## config.mk

```make
export PLATFORM = ihp-sg13g2
export DESIGN_NAME = adat_deframer
export DESIGN_NICKNAME = d
export VERILOG_FILES = /design/src/rtl/adat_deframer.sv
export SDC_FILE = /design/constraint.sdc
export NUM_CORES = 1
export LEC_CHECK = 0
export CORE_UTILIZATION = 50
export DETAILED_ROUTE_END_ITERATION = 10
export DONT_BUFFER_PORTS = 1
export GPL_TIMING_DRIVEN = 1
export PLACE_DENSITY = 0.74
export SLEW_MARGIN = 20
export SYNTH_ARGS = -nofsm -noshare
export SYNTH_HDL_FRONTEND = slang
export SYNTH_SLANG_ARGS = --single-unit
```

## constraint.sdc

```tcl
create_clock -name mclk -period 10 [get_ports mclk]
set_clock_uncertainty 0.05 [all_clocks]
set_input_delay 2 -clock mclk [delete_from_list [all_inputs] [get_ports mclk]]
set_output_delay 2 -clock mclk [all_outputs]
set_load 0.01 [all_outputs]
```

## src/rtl/adat_deframer.sv

```systemverilog
// adat_deframer: ADAT NRZI receiver; recovers eight 24-bit channels plus user bits and publishes them once per frame.
// Define ADAT_DEFRAMER_ERRCNT_EN to build the saturating violation counter behind err_count.
module adat_deframer #(
   parameter int OVERSAMPLE = 4,
   parameter int SYNC_ZEROS = 10
) (
   input  logic        mclk,
   input  logic        rst,
   input  logic        adat,
   output logic [23:0] chan1,
   output logic [23:0] chan2,
   output logic [23:0] chan3,
   output logic [23:0] chan4,
   output logic [23:0] chan5,
   output logic [23:0] chan6,
   output logic [23:0] chan7,
   output logic [23:0] chan8,
   output logic [3:0]  user,
   output logic        frame_valid,
   output logic        locked,
   output logic        err,
   output logic [15:0] err_count
);
   localparam int PW = $clog2(OVERSAMPLE);
   typedef enum logic {HUNT, LOCKED} state_t;
   state_t state;
   logic s1, sync_q, hist_q, edge_seen;
   logic [PW-1:0] ph;
   logic [3:0] zcnt;
   logic [7:0] p;
   logic [191:0] shd;
   logic [3:0] ush;
   logic edge_det, strb, sep, zero_pos, bad;
   logic [7:0] np;
   assign edge_det = sync_q ^ hist_q;
   assign strb = !edge_det && ph == PW'(OVERSAMPLE / 2);
   assign np = p + 8'd1;
   assign sep = (np <= 8'hF0 && np % 8'd5 == 8'd0) || np == 8'hFB;
   assign zero_pos = np >= 8'hF1 && np <= 8'hFA;
   assign bad = sep ? !edge_seen : zero_pos && edge_seen;
   // Data bits arrive chan1[0] first, so a right shift leaves chan1 in the low 24 bits at frame end.
   always_ff @(posedge mclk or posedge rst) begin
      if (rst) begin
         s1 <= 1'b0;
         sync_q <= 1'b0;
         hist_q <= 1'b0;
         edge_seen <= 1'b0;
         ph <= '0;
         state <= HUNT;
         zcnt <= '0;
         p <= '0;
         shd <= '0;
         ush <= '0;
         chan1 <= '0;
         chan2 <= '0;
         chan3 <= '0;
         chan4 <= '0;
         chan5 <= '0;
         chan6 <= '0;
         chan7 <= '0;
         chan8 <= '0;
         user <= '0;
         frame_valid <= 1'b0;
         locked <= 1'b0;
         err <= 1'b0;
      end else begin
         s1 <= adat;
         sync_q <= s1;
         hist_q <= sync_q;
         err <= 1'b0;
         frame_valid <= 1'b0;
         if (edge_det) begin
            ph <= PW'(1);
            edge_seen <= 1'b1;
         end else begin
            ph <= ph == PW'(OVERSAMPLE - 1) ? '0 : ph + PW'(1);
            if (strb) edge_seen <= 1'b0;
         end
         if (strb) begin
            if (state == HUNT) begin
               zcnt <= edge_seen ? 4'd0 : zcnt == 4'hF ? zcnt : zcnt + 4'd1;
               if (edge_seen && zcnt >= 4'(SYNC_ZEROS)) begin
                  state <= LOCKED;
                  p <= 8'hFB;
                  locked <= 1'b1;
               end
            end else if (bad) begin
               state <= HUNT;
               zcnt <= '0;
               locked <= 1'b0;
               err <= 1'b1;
            end else begin
               p <= np;
               if (np >= 8'hFC) ush <= {edge_seen, ush[3:1]};
               else if (!sep && !zero_pos) shd <= {edge_seen, shd[191:1]};
               if (np == 8'hF0) begin
                  chan1 <= shd[23:0];
                  chan2 <= shd[47:24];
                  chan3 <= shd[71:48];
                  chan4 <= shd[95:72];
                  chan5 <= shd[119:96];
                  chan6 <= shd[143:120];
                  chan7 <= shd[167:144];
                  chan8 <= shd[191:168];
                  user <= ush;
                  frame_valid <= 1'b1;
               end
            end
         end
      end
   end
`ifdef ADAT_DEFRAMER_ERRCNT_EN
   always_ff @(posedge mclk or posedge rst) begin
      if (rst) err_count <= '0;
      else if (err && err_count != 16'hFFFF) err_count <= err_count + 16'd1;
   end
`else
   assign err_count = 16'd0;
`endif
endmodule

```

## ihp-sg13g2_excerpts/config.mk

```make
# From ihp-sg13g2/config.mk (excerpt)
# A value set with ?= is a default, which the design's own settings replace.
export DONT_USE_CELLS += \
sg13g2_lgcp_1 \
sg13g2_sighold \
sg13g2_slgcp_1 \
sg13g2_dfrbp_2
export IO_PLACER_V ?= Metal2
export IO_PLACER_H ?= Metal3
export MIN_ROUTING_LAYER    ?= Metal2
export MAX_ROUTING_LAYER    ?= Metal5
```

## ihp-sg13g2_excerpts/tech.lef

```lef
# From ihp-sg13g2/lef/sg13g2_tech.lef (excerpt)
LAYER Metal2
  TYPE ROUTING ;
  DIRECTION VERTICAL ;
  PITCH 0.48 ;
  WIDTH 0.20 ;
END Metal2
LAYER Metal3
  TYPE ROUTING ;
  DIRECTION HORIZONTAL ;
  PITCH 0.42 ;
  WIDTH 0.20 ;
END Metal3
LAYER Metal4
  TYPE ROUTING ;
  DIRECTION VERTICAL ;
  PITCH 0.48 ;
  WIDTH 0.20 ;
END Metal4
LAYER Metal5
  TYPE ROUTING ;
  DIRECTION HORIZONTAL ;
  PITCH 0.42 ;
  WIDTH 0.20 ;
END Metal5
# From ihp-sg13g2/lef/sg13g2_stdcell.lef (excerpt)
SITE CoreSite
  CLASS CORE ;
  SIZE 0.48 BY 3.78 ;
END CoreSite
```

## ihp-sg13g2_excerpts/setRC.tcl

```tcl
# From ihp-sg13g2/setRC.tcl (excerpt)
# kohm/um and pF/um, for estimates until the routed wires are extracted.
set_layer_rc -layer Metal2 -resistance 2.53519E-03 -capacitance 1.69121E-04
set_layer_rc -layer Metal3 -resistance 1.54329E-03 -capacitance 1.82832E-04
set_layer_rc -layer Metal4 -resistance 6.31424E-04 -capacitance 1.66454E-04
set_layer_rc -layer Metal5 -resistance 6.84051E-04 -capacitance 8.57431E-05
set_wire_rc -signal -resistance 2.07259E-03 -capacitance 1.73072E-04
set_wire_rc -clock -resistance 2.48603E-03 -capacitance 1.44812E-04
```

## ihp-sg13g2_excerpts/cells.lib

```liberty
/* Parts of the Liberty data used for synthesis and timing (excerpt, values as in the source). It
   holds, for a selection of cell families, the type with the most instances after synthesis of run
   1. It also covers part of the worst setup path after synthesis of run 1. Delay tables are given
   for some arcs of that path, cut to the rows and columns near its slews and loads. Of an arc's
   conditions, only those that set its delay on the path are kept. Other cells, attributes and
   tables are omitted. */
/* ihp-sg13g2/lib/sg13g2_stdcell_typ_1p20V_25C.lib */
library (sg13g2_stdcell_typ_1p20V_25C) {
  delay_model : table_lookup;
  capacitive_load_unit (1,pf);
  leakage_power_unit : "1pW";
  time_unit : "1ns";
  voltage_unit : "1V";
  nom_temperature : 25;
  nom_voltage : 1.2;
  operating_conditions (sg13g2_stdcell_typ_1p20V_25C) {
    process : 1;
    temperature : 25;
    voltage : 1.2;
  }
  lu_table_template (TIMING_DELAY_7x7ds1) {
    variable_1 : input_net_transition;
    variable_2 : total_output_net_capacitance;
  }
  cell (sg13g2_a221oi_1) {
    area : 14.5152;
    pin (Y) {
      direction : "output";
      function : "!((A1*A2)+(B1*B2)+C1)";
      timing () {
        related_pin : "A2";
        timing_sense : negative_unate;
        timing_type : combinational;
        when : "(A1 * B1 * !B2 * !C1)";
        cell_rise (TIMING_DELAY_7x7ds1) {
          index_1 ("0.0186, 0.0966");
          index_2 ("0.001, 0.0234");
          values ( \
            "0.118621, 0.318279", \
            "0.148888, 0.349803" \
          );
        }
      }
    }
    pin (A1) {
      direction : "input";
      capacitance : 0.00296655;
    }
    pin (A2) {
      direction : "input";
      capacitance : 0.00300247;
    }
    pin (B1) {
      direction : "input";
      capacitance : 0.00292453;
    }
    pin (B2) {
      direction : "input";
      capacitance : 0.00302059;
    }
    pin (C1) {
      direction : "input";
      capacitance : 0.0028559;
    }
  }
  cell (sg13g2_and3_2) {
    area : 12.7008;
    pin (X) {
      direction : "output";
      function : "(A*B*C)";
      timing () {
        related_pin : "C";
        timing_sense : positive_unate;
        timing_type : combinational;
        cell_rise (TIMING_DELAY_7x7ds1) {
          index_1 ("0.0186, 0.0966");
          index_2 ("0.001, 0.0468, 0.078");
          values ( \
            "0.125011, 0.213921, 0.259106", \
            "0.155033, 0.24422, 0.289768" \
          );
        }
      }
    }
    pin (A) {
      direction : "input";
      capacitance : 0.00255446;
    }
    pin (B) {
      direction : "input";
      capacitance : 0.00252396;
    }
    pin (C) {
      direction : "input";
      capacitance : 0.00252784;
    }
  }
  cell (sg13g2_buf_2) {
    area : 9.072;
    cell_leakage_power : 181.545;
    pin (X) {
      direction : "output";
      function : "A";
    }
    pin (A) {
      direction : "input";
      capacitance : 0.00261926;
    }
  }
  cell (sg13g2_buf_8) {
    area : 23.5872;
    pin (X) {
      direction : "output";
      function : "A";
      timing () {
        related_pin : "A";
        timing_sense : positive_unate;
        timing_type : combinational;
        cell_rise (TIMING_DELAY_7x7ds1) {
          index_1 ("0.0186, 0.0966, 0.174");
          index_2 ("0.001, 0.1872");
          values ( \
            "0.0558704, 0.128711", \
            "0.0936785, 0.167695", \
            "0.118276, 0.194256" \
          );
        }
      }
    }
    pin (A) {
      direction : "input";
      capacitance : 0.00856578;
    }
  }
  cell (sg13g2_dfrbpq_1) {
    area : 48.9888;
    cell_leakage_power : 510.516;
    pin (Q) {
      direction : "output";
      function : "IQ";
      timing () {
        related_pin : "CLK";
        timing_sense : non_unate;
        timing_type : rising_edge;
        cell_rise (TIMING_DELAY_7x7ds1) {
          index_1 ("0.0186, 0.0966, 0.174");
          index_2 ("0.001, 0.0234, 0.039");
          values ( \
            "0.156312, 0.221556, 0.264872", \
            "0.193883, 0.259702, 0.303134", \
            "0.219552, 0.28525, 0.328671" \
          );
        }
      }
    }
    pin (CLK) {
      direction : "input";
      capacitance : 0.00276968;
    }
    pin (D) {
      direction : "input";
      capacitance : 0.00141962;
    }
    pin (RESET_B) {
      direction : "input";
      capacitance : 0.00508666;
    }
    ff (IQ,IQN) {
      clear : "RESET_B'";
      clocked_on : "CLK";
      next_state : "D";
    }
  }
  cell (sg13g2_mux2_1) {
    area : 18.144;
    cell_leakage_power : 246.339;
    pin (X) {
      direction : "output";
      function : "(!S*A0)+(S*A1)";
      timing () {
        related_pin : "S";
        timing_sense : negative_unate;
        timing_type : combinational;
        when : "(A0 * !A1)";
        cell_fall (TIMING_DELAY_7x7ds1) {
          index_1 ("0.0186, 0.0966, 0.174");
          index_2 ("0.001, 0.0234");
          values ( \
            "0.138607, 0.204684", \
            "0.171992, 0.237997", \
            "0.193266, 0.259153" \
          );
        }
      }
    }
    pin (A0) {
      direction : "input";
      capacitance : 0.00278055;
    }
    pin (A1) {
      direction : "input";
      capacitance : 0.00288461;
    }
    pin (S) {
      direction : "input";
      capacitance : 0.00505031;
    }
  }
  cell (sg13g2_nor2_1) {
    area : 7.2576;
    cell_leakage_power : 82.9235;
    pin (Y) {
      direction : "output";
      function : "!(A+B)";
    }
    pin (A) {
      direction : "input";
      capacitance : 0.00304068;
    }
    pin (B) {
      direction : "input";
      capacitance : 0.00291906;
    }
  }
  cell (sg13g2_nor4_2) {
    area : 21.7728;
    pin (Y) {
      direction : "output";
      function : "!(A+B+C+D)";
      timing () {
        related_pin : "D";
        timing_sense : negative_unate;
        timing_type : combinational;
        cell_rise (TIMING_DELAY_7x7ds1) {
          index_1 ("0.0186, 0.0966");
          index_2 ("0.001, 0.0468, 0.078");
          values ( \
            "0.0622659, 0.339914, 0.524625", \
            "0.0865372, 0.365531, 0.550956" \
          );
        }
      }
    }
    pin (A) {
      direction : "input";
      capacitance : 0.00575888;
    }
    pin (B) {
      direction : "input";
      capacitance : 0.00571716;
    }
    pin (C) {
      direction : "input";
      capacitance : 0.00567206;
    }
    pin (D) {
      direction : "input";
      capacitance : 0.00553397;
    }
  }
  cell (sg13g2_xnor2_1) {
    area : 14.5152;
    pin (Y) {
      direction : "output";
      function : "!(A^B)";
      timing () {
        related_pin : "B";
        timing_sense : non_unate;
        timing_type : combinational;
        cell_fall (TIMING_DELAY_7x7ds1) {
          index_1 ("0.0186, 0.0966, 0.174");
          index_2 ("0.001, 0.0234, 0.039");
          values ( \
            "0.0417193, 0.137047, 0.201079", \
            "0.0675306, 0.173567, 0.238452", \
            "0.0833229, 0.204682, 0.272579" \
          );
        }
      }
    }
    pin (A) {
      direction : "input";
      capacitance : 0.00562179;
    }
    pin (B) {
      direction : "input";
      capacitance : 0.00508831;
    }
  }
}
```

### Use of the excerpt's cells after synthesis of run 1

Instances and area:

| cell | count | area (um^2) |
|---|---|---|
| dfrbpq_1 | 414 | 20,281.4 |
| mux2_1 | 397 | 7,203.2 |
| buf_2 | 33 | 299.4 |
| nor2_1 | 23 | 166.9 |
| buf_8 | 18 | 424.6 |
| a221oi_1 | 13 | 188.7 |
| xnor2_1 | 5 | 72.6 |
| nor4_2 | 1 | 21.8 |
| and3_2 | 1 | 12.7 |
| types not in the excerpt (23) | 196 | 1,823.2 |
| all cells | 1,101 | 30,494.3 |

### Worst setup path after synthesis of run 1, arc by arc

OpenSTA, ideal clock, no wires.

| launch | value |
|---|---|
| path type | reg2reg |
| clock arrival at the launching flip-flop | 0.0000 ns |

Arc by arc:

| cell | arc | edge in and out | input transition (ns) | load capacitance (pF) | cell delay (ns) |
|---|---|---|---|---|---|
| dfrbpq_1 | CLK to Q | rise to rise | 0.0000 | 0.0087 | 0.1698 |
| buf_8 | A to X | rise to rise | 0.0467 | 0.0172 | 0.0759 |
| and3_2 | C to X | rise to rise | 0.0235 | 0.0087 | 0.1418 |
| buf_8 | A to X | rise to rise | 0.0452 | 0.0290 | 0.0798 |
| xnor2_1 | B to Y | rise to fall | 0.0290 | 0.0061 | 0.0671 |
| a221oi_1 | B2 to Y | fall to rise | 0.0612 | 0.0062 | 0.1694 |
| a221oi_1 | B2 to Y | rise to fall | 0.1473 | 0.0048 | 0.1121 |
| a21o_1 | B1 to X | fall to fall | 0.0968 | 0.0030 | 0.1283 |
| a221oi_1 | A2 to Y | fall to rise | 0.0285 | 0.0106 | 0.2077 |
| and2_1 | A to X | rise to rise | 0.1996 | 0.0031 | 0.1311 |
| a221oi_1 | B2 to Y | rise to fall | 0.0333 | 0.0081 | 0.0861 |
| nand2b_1 | A_N to Y | fall to fall | 0.0975 | 0.0079 | 0.1250 |
| nor4_2 | D to Y | fall to rise | 0.0636 | 0.0087 | 0.1231 |
| buf_8 | A to X | rise to rise | 0.1431 | 0.0453 | 0.1264 |
| buf_8 | A to X | rise to rise | 0.0410 | 0.0654 | 0.0920 |
| buf_8 | A to X | rise to rise | 0.0463 | 0.0510 | 0.0890 |
| mux2_1 | S to X | rise to fall | 0.0396 | 0.0014 | 0.1489 |

| end of the path | value |
|---|---|
| arrival | 2.0734 ns |
| required time | 9.8282 ns |
| setup slack | 7.7548 ns |

==> summary.txt, run 1 <==
Critical path
  • Launch point of the worst reg-to-reg path: p[2]
  • Startpoint Class: flop
  • Top delay family on crit path: simple AND/OR/NAND/NOR gates
  • Critical Path End Type: flop
  • Crit path required time: 10.16 ns
  • CP peak stage delay: 0.40 ns
  • CP Class: reg -> reg
  • Most frequent CP cell: buf_1
  • Cell Chain, Critical Path: nand4_1 > a22oi_1 > a21o_1 > nand4_1 > a221oi_1 > and2_1 > a221oi_1 > nand2b_1 > nor4_2 > buf_1 > buf_1 > buf_1 > buf_1 > buf_1 > mux2_1
  • Reg2Reg Capture Point: chan6[6]
  • Data arrival time of the critical path: 4.19 ns
  • Slowest CP cell: nor4_2
  • Worst-path maximum fanout: 8
  • Buffers & Inverters on Critical Path: 5
  • Worst r2r path cells: 15
  • R2R Setup Slk: 5.97 ns

Placed design
  • GPL Wtd Cong: 0.525
  • DP HPWL: 34000 µm
  • Port buffer count: 0
  • Inst Count DP: 1170

Routing
  • Top Layer Used: Metal4
  • Vias post-DR: 8706
  • DRT Wirelength: 45600 µm
  • Metal4 wire length: 743 µm
  • Antenna Nets Post-Route: 0
  • Initial DRC count: 460
  • DRC viols: 0
  • Detailed Routing Iterations Pass 1: 4
  • DR vias/cell: 7.04
  • Routed Metal3 length: 20600 µm
  • Metal2 WL: 24300 µm
  • Routed WL per cell: 36.9 µm

Layout
  • Fill count: 2771
  • Synthesis-to-finish area growth: 9.17%
  • Most frequent cells in the layout: 414 x dfrbpq_1, 397 x mux2_1, 142 x buf_1
  • Share of cells above drive strength 1: 5.58%
  • Multi-input gate area: 9010 µm²
  • Post-Route Utilization: 55.9%
  • FF+latch area: 20300 µm²
  • Net count, final: 1236
  • # diodes: 0
  • Fin cells: 1236
  • Commonest non-fill, non-tap cell in the layout: dfrbpq_1

CTS
  • Root Buffer: buf_8
  • Clock sink count: 414
  • Post-CTS Hold Fix Bufs: 0
  • H-Tree Level Count: 3
  • Worst-Skew Late Latency: 0.33 ns
  • Worst-path clk slew: 0.03 ns
  • Setup Buffers After CTS: 0
  • CTS buffer count: 61
  • Post-CTS Resized: 0
  • CTS tree: done
  • CTS Buffer Depth: 3

Synth
  • Synthesized cell area: 30500 µm²
  • Cell taking the most area after synthesis: dfrbpq_1
  • Ys Warns: 1
  • Sequential-to-total area share from yosys stat: 66.5%
  • Yosys top cell area share: 66.5%
  • Flops & latches, synth: 414
  • Synth Instances: 1101
  • Area contributors post-synth: dfrbpq_1 67%, mux2_1 24%, buf_8 1.4%
  • Library cells used by synthesis: 32
  • Avg Inst Size Synth: 27.7 µm²

Min path
  • Worst hold start: s1
  • Hold Crit Depth: 0
  • Hold crit path type: reg -> reg
  • Hold path endpoint: sync_q

STA
  • Relative slew slack: 81.3%
  • Hold WS: 0.143 ns
  • Final setup vio count: 0
  • Max-fanout violation count: 0
  • Max-slew violations: 0
  • Setup tns final: 0 ns
  • Crit path time final: 4.03 ns
  • Fin crit share: 40.3%
  • Slew @ Worst Pin: 0.470 ns
  • Fmax: 248 MHz
  • Hold Fails Final Rpt: 0
  • RSZ-0062 raised after global routing: false

Pwr
  • PwrDens: 109 nW/µm²
  • Worst VDD drop: 1030 µV
  • Lkg Pwr: 1900 nW

Global routing
  • Initial antenna violation count: 0
  • Largest net degree at the start of global routing: 9
  • First-pass GRT wire length: 69700 µm
  • GRT Resource Usage Total: 7.34%
  • Gr ovfl total: 0
  • Number of global-route vias before repair: 9397

Floorplan
  • Initial Utilization: 51.2%
  • Core ar.: 59600 µm²
  • TAP cells: 0
  • Die H: 282 µm
  • I/O pin count: 218
  • FP Rows: 64
  • Die Area: 79500 µm²
  • Die W: 282 µm

Flow run
  • Max-Cap Viols: 0

Outcome
  • Status: finished clean
[final cells by class]
type	instances	share of cell area, %
Sequential cell	414	60.9
Multi-Input combinational cell	581	27.1
Clock buffer	65	8.27
Timing Repair Buffer	142	3.10
Tie cell	16	0.349
Inverter	17	0.283
Clock inverter	1	0.0218
[registers in the layout, indices dropped and copies added, names as in the netlist, 2 cells and up]
signal  cells
chan4      24
chan3      24
ush         4
zcnt        4
p           8
chan2      24
ph          2
chan6      24
chan8      24
user        4
chan1      24
chan5      24
chan7      24
shd       192
[routing by layer]
layer   up-vias  track usage [%]
Metal5        -                0
Metal4        0            0.118
Metal3      153             12.0
Metal2     4063             17.8
Metal1     4490                -
[synth_stat cells]
master / number
nand4_1: 11
buf_4: 10
nand3b_1: 1
a22oi_1: 8
and4_1: 3
xnor2_1: 5
a221oi_1: 13
and2_1: 5
nand2b_1: 10
a21o_1: 7
o21ai_1: 14
and3_1: 1
mux2_1: 397
dfrbpq_1: 414
nor2_1: 23
or2_1: 6
nor2b_1: 8
tielo: 1
buf_8: 18
nand2_1: 20
nor3_1: 19
nand3_1: 6
nor4_2: 1
nor4_1: 6
and3_2: 1
buf_1: 26
a21oi_1: 15
buf_2: 33
inv_2: 1
inv_1: 16
buf_16: 1
xor2_1: 1
[where the power goes]
group	internal, mW	switching, mW
combinational	0.00602	0.0264
clock	0.874	0.458
sequential	2.25	0.00250
[per-stage QoR]
step / cell area [µm²] / setup slack [ns] / power, mW
after floorplan: 30600 / 0.780 / 2.33
after global placement: 30500 / 6.17 / 2.30
after global routing: 33300 / 5.58 / 3.69
after detailed placement: 30500 / 5.98 / 2.30
after CTS: 33300 / 5.96 / 3.63
final: 33300 / 5.97 / 3.61
[kinds of logic (layout without fill, tap and decap cells)]
| family | after synthesis | in the layout | share of synthesized area [%] |
|---|---|---|---|
| xor gates and xnor gates | 6 | 6 | 0.286 |
| AOI/OAI and AO/OA | 57 | 57 | 2.06 |
| other | 1 | 16 | 0.0238 |
| muxes | 397 | 397 | 23.6 |
| DFF | 414 | 414 | 66.5 |
| buffers and inverters | 105 | 225 | 3.93 |
| and+or+nand+nor | 121 | 121 | 3.58 |
[how the worst max path moves through the flow]
stage | cells past startpoint | from | endpoint | slack (ns)
after floorplan | 1 | rst | chan1[0] | 0.78
after global placement | 15 | p[2] | chan6[4] | 6.17
after detailed placement | 15 | p[2] | chan6[14] | 5.98
after CTS | 15 | p[2] | chan6[6] | 5.96
after global routing | 15 | p[2] | chan6[6] | 5.58
final | 15 | p[2] | chan6[6] | 5.97
(Power assumes the default switching activity.)
==> run 2, diff against run 1 <==
PLACE_DENSITY = 0.77   (was 0.74)
clock period = 3.2 ns   (was 10 ns; I/O delays follow)
==> run 2 against run 1 <==
Effect of this change: first-iteration DRC count decreased by 12%; sequential cell count unchanged; non-clock buffer count increased by 22; critical endpoint is now chan8[16]; highest routed layer is now Metal5.
==> summary.txt, run 2 (synthesis gave the netlist of run 1 again) <==
Placed design
  • GPL Wtd Cong: 0.516 (-1.6%)
  • Port buffer count: 0 (unchanged)
  • DP HPWL: 35100 µm (+3.2%)

Layout
  • Fill count: 2734 (-1.3%)
  • # diodes: 0 (unchanged)
  • Multi-input gate area: 9010 µm² (unchanged)
  • Synthesis-to-finish area growth: 10.2%
  • Post-Route Utilization: 56.4% (+0.54 points)
  • Max reg flops: 192 (unchanged)
  • Share of cells above drive strength 1: 8.51% (+2.9 points)
  • FF+latch area: 20300 µm² (unchanged)
  • Commonest non-fill, non-tap cell in the layout: dfrbpq_1
  • Biggest register: shd
  • Most frequent cells in the layout: 414 x dfrbpq_1, 397 x mux2_1, 127 x buf_1
  • Net count, final: 1258 (+1.8%)

Critical path
  • Buffers & Inverters on Critical Path: 5 (unchanged)
  • Top delay family on crit path: compound AO/OA/AOI/OAI gates
  • Critical Path End Type: flop
  • CP Class: reg -> reg
  • Slowest CP cell: a221oi_1
  • Crit path required time: 3.36 ns (-6.80 ns)
  • Worst-path maximum fanout: 8 (unchanged)
  • Data arrival time of the critical path: 3.16 ns (-1.03 ns)
  • CP peak stage delay: 0.27 ns (-0.13 ns)
  • Cell Chain, Critical Path: buf_1 > buf_1 > or2_1 > nor2_1 > a221oi_1 > a221oi_1 > a21o_1 > a221oi_1 > and2_1 > a221oi_1 > nand2b_1 > nor4_2 > buf_8 > buf_1 > buf_1 > mux2_1
  • Startpoint Class: flop

Routing
  • DRC viols: 0 (unchanged)
  • Initial DRC count: 404 (-12%)
  • DRT Wirelength: 47900 µm (+5.0%)
  • DR vias/cell: 7.02 (-0.33%)
  • Antenna Nets Post-Route: 0 (unchanged)
  • Vias post-DR: 8832 (+1.4%)
  • Detailed Routing Iterations Pass 1: 5 (+1)
  • Routed WL per cell: 38.1 µm (+3.1%)

STA
  • Crit path time final: 2.99 ns (-1.04 ns)
  • Final setup vio count: 0 (unchanged)
  • Setup tns final: 0 ns (unchanged)
  • Fin crit share: 93.5% (+53 points)
  • Max-fanout violation count: 0 (unchanged)
  • Relative slew slack: 85.9% (+4.6 points)
  • Slew @ Worst Pin: 0.354 ns (-0.116 ns)
  • Hold Fails Final Rpt: 0 (unchanged)
  • Fmax: 334 MHz (+35%)
  • Max-slew violations: 0 (unchanged)
  • RSZ-0062 raised after global routing: false

Floorplan
  • Die H: 282 µm (unchanged)
  • Die W: 282 µm (unchanged)
  • FP Rows: 64 (unchanged)
  • Die Area: 79500 µm² (unchanged)
  • Initial Utilization: 51.2% (unchanged)
  • TAP cells: 0 (unchanged)
  • I/O pin count: 218 (unchanged)
  • Core ar.: 59600 µm² (unchanged)

CTS
  • CTS Buffer Depth: 3 (unchanged)
  • Worst-Skew Late Latency: 0.34 ns (about the same)
  • Clock sink count: 414 (unchanged)
  • Worst-path clk slew: 0.03 ns (about the same)
  • H-Tree Level Count: 3 (unchanged)
  • CTS tree: done
  • Root Buffer: buf_8
  • CTS buffer count: 61 (unchanged)

Pwr
  • Worst VDD drop: 5180 µV (+400%)
  • Lkg Pwr: 1890 nW (-0.43%)
  • PwrDens: 336 nW/µm² (+210%)

Global routing
  • Initial antenna violation count: 0 (unchanged)
  • Layer with the highest usage: Metal2
  • Number of global-route vias before repair: 9541 (+1.5%)
  • Largest net degree at the start of global routing: 9 (unchanged)
  • First-pass GRT wire length: 73100 µm (+4.9%)
  • GRT Resource Usage Total: 7.71% (+0.37 points)
  • Metal3 Use GR: 12.5% (+0.49 points)
  • Metal2 Use GR: 18.9% (+1.1 points)
  • Gr ovfl total: 0 (unchanged)
  • Metal4 usage: 0.0700% (-0.048 points)

Min path
  • Hold crit path type: reg -> reg

Outcome
  • Status: finished clean

Flow run
  • Max-Cap Viols: 0 (unchanged)
run 2: cell count changes in the layout (fill, tap and decap cells not counted), sizes merged:
cell,before,now
buf,207,229
run 2: path summary, 6_finish.rpt:
check | from | end | slack, ns | cells past startpoint
max | p[7] | chan8[16] | 0.21 | 16
min | s1 | sync_q | 0.14 | 0
max reg2reg | p[7] | chan8[16] | 0.21 | 16
min reg2reg | s1 | sync_q | 0.14 | 0
max in group asynchronous | rst | shd[124] | 1.74 | 5
min in group asynchronous | rst | shd[5] | 0.56 | 2
run 2: power by group:
| part | total, mW | switching [mW] | internal, mW |
|---|---|---|---|
| sequential | 7.03 | 0.00756 | 7.02 |
| clock | 4.18 | 1.44 | 2.73 |
| combinational | 0.105 | 0.0847 | 0.0203 |
| total | 11.3 | 1.54 | 9.77 |
run 2: metrics by stage:
stage / worst slack (ns) / hold slack (ns) / power, mW / cells / cell area [µm²]
global route: 0.00162 / 0.149 / 11.5 / 1258 / 33600
finish: 0.207 / 0.142 / 11.3 / 1258 / 33600
global placement: 0.289 / 0.135 / 7.19 / 1187 / 30800
detailed placement: 0.168 / 0.136 / 7.19 / 1187 / 30800
floorplan: 0.516 / 0.134 / 7.18 / 1116 / 30600
CTS: 0.159 / 0.143 / 11.3 / 1253 / 33600
run 2: cell type report:
type | count | share of cell area, %
inverters | 17 | 0.297
repair buffers | 164 | 4.01
clock inverters | 1 | 0.0216
clock buffers | 65 | 8.19
tie cells | 16 | 0.345
multi-input cells | 581 | 26.8
flip-flops and latches | 414 | 60.3
run 2: timing repair:
action,CTS,global route
endpoints found under the setup margin,0,106
hold endpoints to repair,0,0
gates resized for setup,0,4
setup buffers,0,5
hold buffers,0,0
run 2: layer usage:
| metal | part of all wire, % | routed length (µm) |
|---|---|---|
| Metal2 | 53 | 25400 |
| Metal4 | 1.6 | 757 |
| Metal3 | 45 | 21700 |
| Metal5 | 0.065 | 31 |
run 2: worst register-to-register path, stage by stage, from the launching register on:
cell and delay, ns:
dfrbpq_1 0.19, buf_1 0.17, buf_1 0.18, or2_1 0.13, nor2_1 0.05, a221oi_1 0.23
a221oi_1 0.13, a21o_1 0.13, a221oi_1 0.27, and2_1 0.15, a221oi_1 0.12, nand2b_1 0.18
nor4_2 0.17, buf_8 0.15, buf_1 0.15, buf_1 0.22, mux2_1 0.20
==> run 3, diff against run 2 <==
CAP_MARGIN = 20   (was unset)
CORE_ASPECT_RATIO = 1.2   (was unset)
==> run 3 against run 2 <==
Effect of this change: sequential power is essentially flat; sequential share of layout area shrank 0.40 points; critical path depth increased by 1; worst setup slack worse by 0.012 ns; core utilization down 0.41 points; fmax down 0.41%; die area about the same; cell count is 1.4% higher; non-clock buffer count up 17; wire length fell by 1.8%; global-route usage about the same; critical endpoint is now chan5[16]; largest power group unchanged; highest routed layer unchanged.
==> summary.txt, run 3 (synthesis gave the netlist of run 1 again) <==
CTS
  • Worst-Skew Late Latency: 0.34 ns (about the same)
  • Clock sink count: 414 (unchanged)
  • Root Buffer: buf_8
  • CTS Buffer Depth: 3 (unchanged)
  • CTS buffer count: 61 (unchanged)
  • CTS tree: done
  • Post-CTS Hold Fix Bufs: 0 (unchanged)
  • H-Tree Level Count: 3 (unchanged)
  • Worst-path clk slew: 0.03 ns (about the same)

STA
  • Hold Fails Final Rpt: 0 (unchanged)
  • Setup tns final: 0 ns (unchanged)
  • Relative slew slack: 85.9% (about the same)
  • Max-fanout violation count: 0 (unchanged)
  • Slew @ Worst Pin: 0.353 ns (-0.00112 ns)
  • Fmax: 333 MHz (-0.41%)
  • Final setup vio count: 0 (unchanged)
  • Max-slew violations: 0 (unchanged)
  • Fin crit share: 93.9% (+0.38 points)
  • Crit path time final: 3.01 ns (+0.0123 ns)
  • Min setup slack post-route: 0.195 ns (-0.0123 ns)

Routing
  • Routed Metal3 length: 20500 µm (-5.3%)
  • DR vias/cell: 6.94 (-1.2%)
  • DRC viols: 0 (unchanged)
  • Vias post-DR: 8846 (+0.16%)
  • Metal2 WL: 25100 µm (-1.5%)
  • Antenna Nets Post-Route: 0 (unchanged)
  • Initial DRC count: 464 (+15%)
  • Routed WL per cell: 36.9 µm (-3.1%)
  • Detailed Routing Iterations Pass 1: 6 (+1)
  • Metal4 wire length: 1450 µm (+92%)
  • DRT Wirelength: 47000 µm (-1.8%)

Layout
  • Fill count: 2760 (+0.95%)
  • Net count, final: 1275 (+1.4%)
  • Biggest register: shd
  • Most frequent cells in the layout: 413 x dfrbpq_1, 397 x mux2_1, 138 x buf_1
  • Max reg flops: 192 (unchanged)
  • # diodes: 0 (unchanged)
  • Share of cells above drive strength 1: 9.10% (+0.59 points)
  • Synthesis-to-finish area growth: 11.0%
  • Commonest non-fill, non-tap cell in the layout: dfrbpq_1

Placed design
  • Place WS: -0.192 ns (-0.360 ns)
  • DP HPWL: 35000 µm (-0.20%)
  • Port buffer count: 0 (unchanged)
  • GPL Wtd Cong: 0.539 (+4.5%)

Critical path
  • CP Class: reg -> reg
  • Critical Path End Type: flop
  • Startpoint Class: flop
  • Worst-path maximum fanout: 8 (unchanged)
  • Crit path required time: 3.37 ns (about the same)
  • Data arrival time of the critical path: 3.17 ns (about the same)
  • Cell Chain, Critical Path: buf_1 > buf_2 > nand3b_1 > nor2_1 > a221oi_1 > a22oi_1 > buf_1 > nor2_1 > a221oi_1 > and2_1 > a221oi_1 > nand2b_2 > nor4_2 > buf_2 > buf_2 > buf_1 > mux2_1
  • CP peak stage delay: 0.25 ns (-0.02 ns)
  • Buffers & Inverters on Critical Path: 6 (+1)
  • Slowest CP cell: a221oi_1
  • Top delay family on crit path: buffers and inverters

Floorplan
  • FP Rows: 71 (+11%)
  • Die H: 306 µm (+8.4%)
  • TAP cells: 0 (unchanged)
  • I/O pin count: 218 (unchanged)
  • Initial Utilization: 50.5% (-0.72 points)
  • Die W: 260 µm (-7.6%)
  • Core ar.: 60400 µm² (+1.4%)
  • Die Area: 79600 µm² (about the same)

Outcome
  • Status: finished clean

Global routing
  • Gr ovfl total: 0 (unchanged)
  • GRT Resource Usage Total: 7.73% (+0.025 points)
  • Number of global-route vias before repair: 9663 (+1.3%)
  • Largest net degree at the start of global routing: 9 (unchanged)
  • First-pass GRT wire length: 72600 µm (-0.74%)
  • Initial antenna violation count: 0 (unchanged)

Pwr
  • Lkg Pwr: 1940 nW (+2.6%)
  • Worst VDD drop: 3850 µV (-26%)
  • PwrDens: 333 nW/µm² (-0.87%)

Flow run
  • Max-Cap Viols: 0 (unchanged)

Min path
  • Hold crit path type: reg -> reg
-- run 3: changes by cell type in the layout (fill, tap and decap cells not counted) --
cell	previous run	this run
buf_16	56	57
inv_2	2	3
dfrbpq_2	0	1
nand2b_2	0	1
nand2b_1	10	9
buf_2	27	28
buf_1	127	138
inv_1	15	14
buf_4	6	7
dfrbpq_1	414	413
buf_8	13	16
-- run 3: timing repair --
action                     4_1_cts  5_1_grt
setup buffers                    6       10
pin swaps                        3        6
resized for setup                2        9
setup endpoints to repair       19      104
-- run 3: cell type report --
| cell class | instances | area [µm²] | share of cell area (%) |
|---|---|---|---|
| Clock inverter | 1 | 7.26 | 0.0214 |
| Sequential cell | 414 | 20300 | 59.9 |
| Inverter | 17 | 102 | 0.300 |
| Multi-Input combinational cell | 581 | 9010 | 26.6 |
| Timing Repair Buffer | 181 | 1570 | 4.63 |
| Clock buffer | 65 | 2750 | 8.13 |
| Tie cell | 16 | 116 | 0.343 |
-- run 3: worst paths after layout --
kind	from	endpoint	slack (ns)	cells after the start
worst max-delay path	p[7]	chan5[16]	0.19	17
worst min-delay path	s1	sync_q	0.15	0
worst max register to register	p[7]	chan5[16]	0.19	17
worst min register to register	s1	sync_q	0.15	0
max in group asynchronous	rst	chan2[21]	1.81	5
min in group asynchronous	rst	locked	0.52	2
-- run 3: worst reg2reg max path: cells and delay by family, from the launching register on --
family          cells  stage delay (ns)
compound gates      4             0.70
buf+inv             6             0.94
flops               1             0.17
mux                 1             0.19
simple gates        6             0.83
-- run 3: where the power goes --
part | switching [mW] | internal (mW)
Combinational | 0.0827 | 0.0212
Sequential | 0.00798 | 7.02
Clock | 1.42 | 2.73
Total | 1.51 | 9.77
-- run 3: layer usage --
metal / vias up / track usage [%] / part of all wire [%]
Metal3: 195 / 12.0 / 44
Metal5: - / 0 / 0.0085
Metal1: 4594 / - / -
Metal4: 2 / 0.289 / 3.1
Metal2: 4055 / 19.5 / 53
-- run 3: through the flow --
stage | instance area, µm² | power (mW) | util, % | hold WS (ns) | cells
2_1_floorplan | 30600 | 7.18 | - | 0.134 | 1116
3_3_place_gp | 30900 | 7.19 | 51.2 | 0.154 | 1192
3_5_place_dp | 30900 | 7.19 | 51.2 | 0.153 | 1194
4_1_cts | 33800 | 11.3 | 55.9 | 0.167 | 1266
5_1_grt | 33800 | 11.5 | 56.0 | 0.170 | 1275
6_report | 33800 | 11.3 | 56.0 | 0.151 | 1275
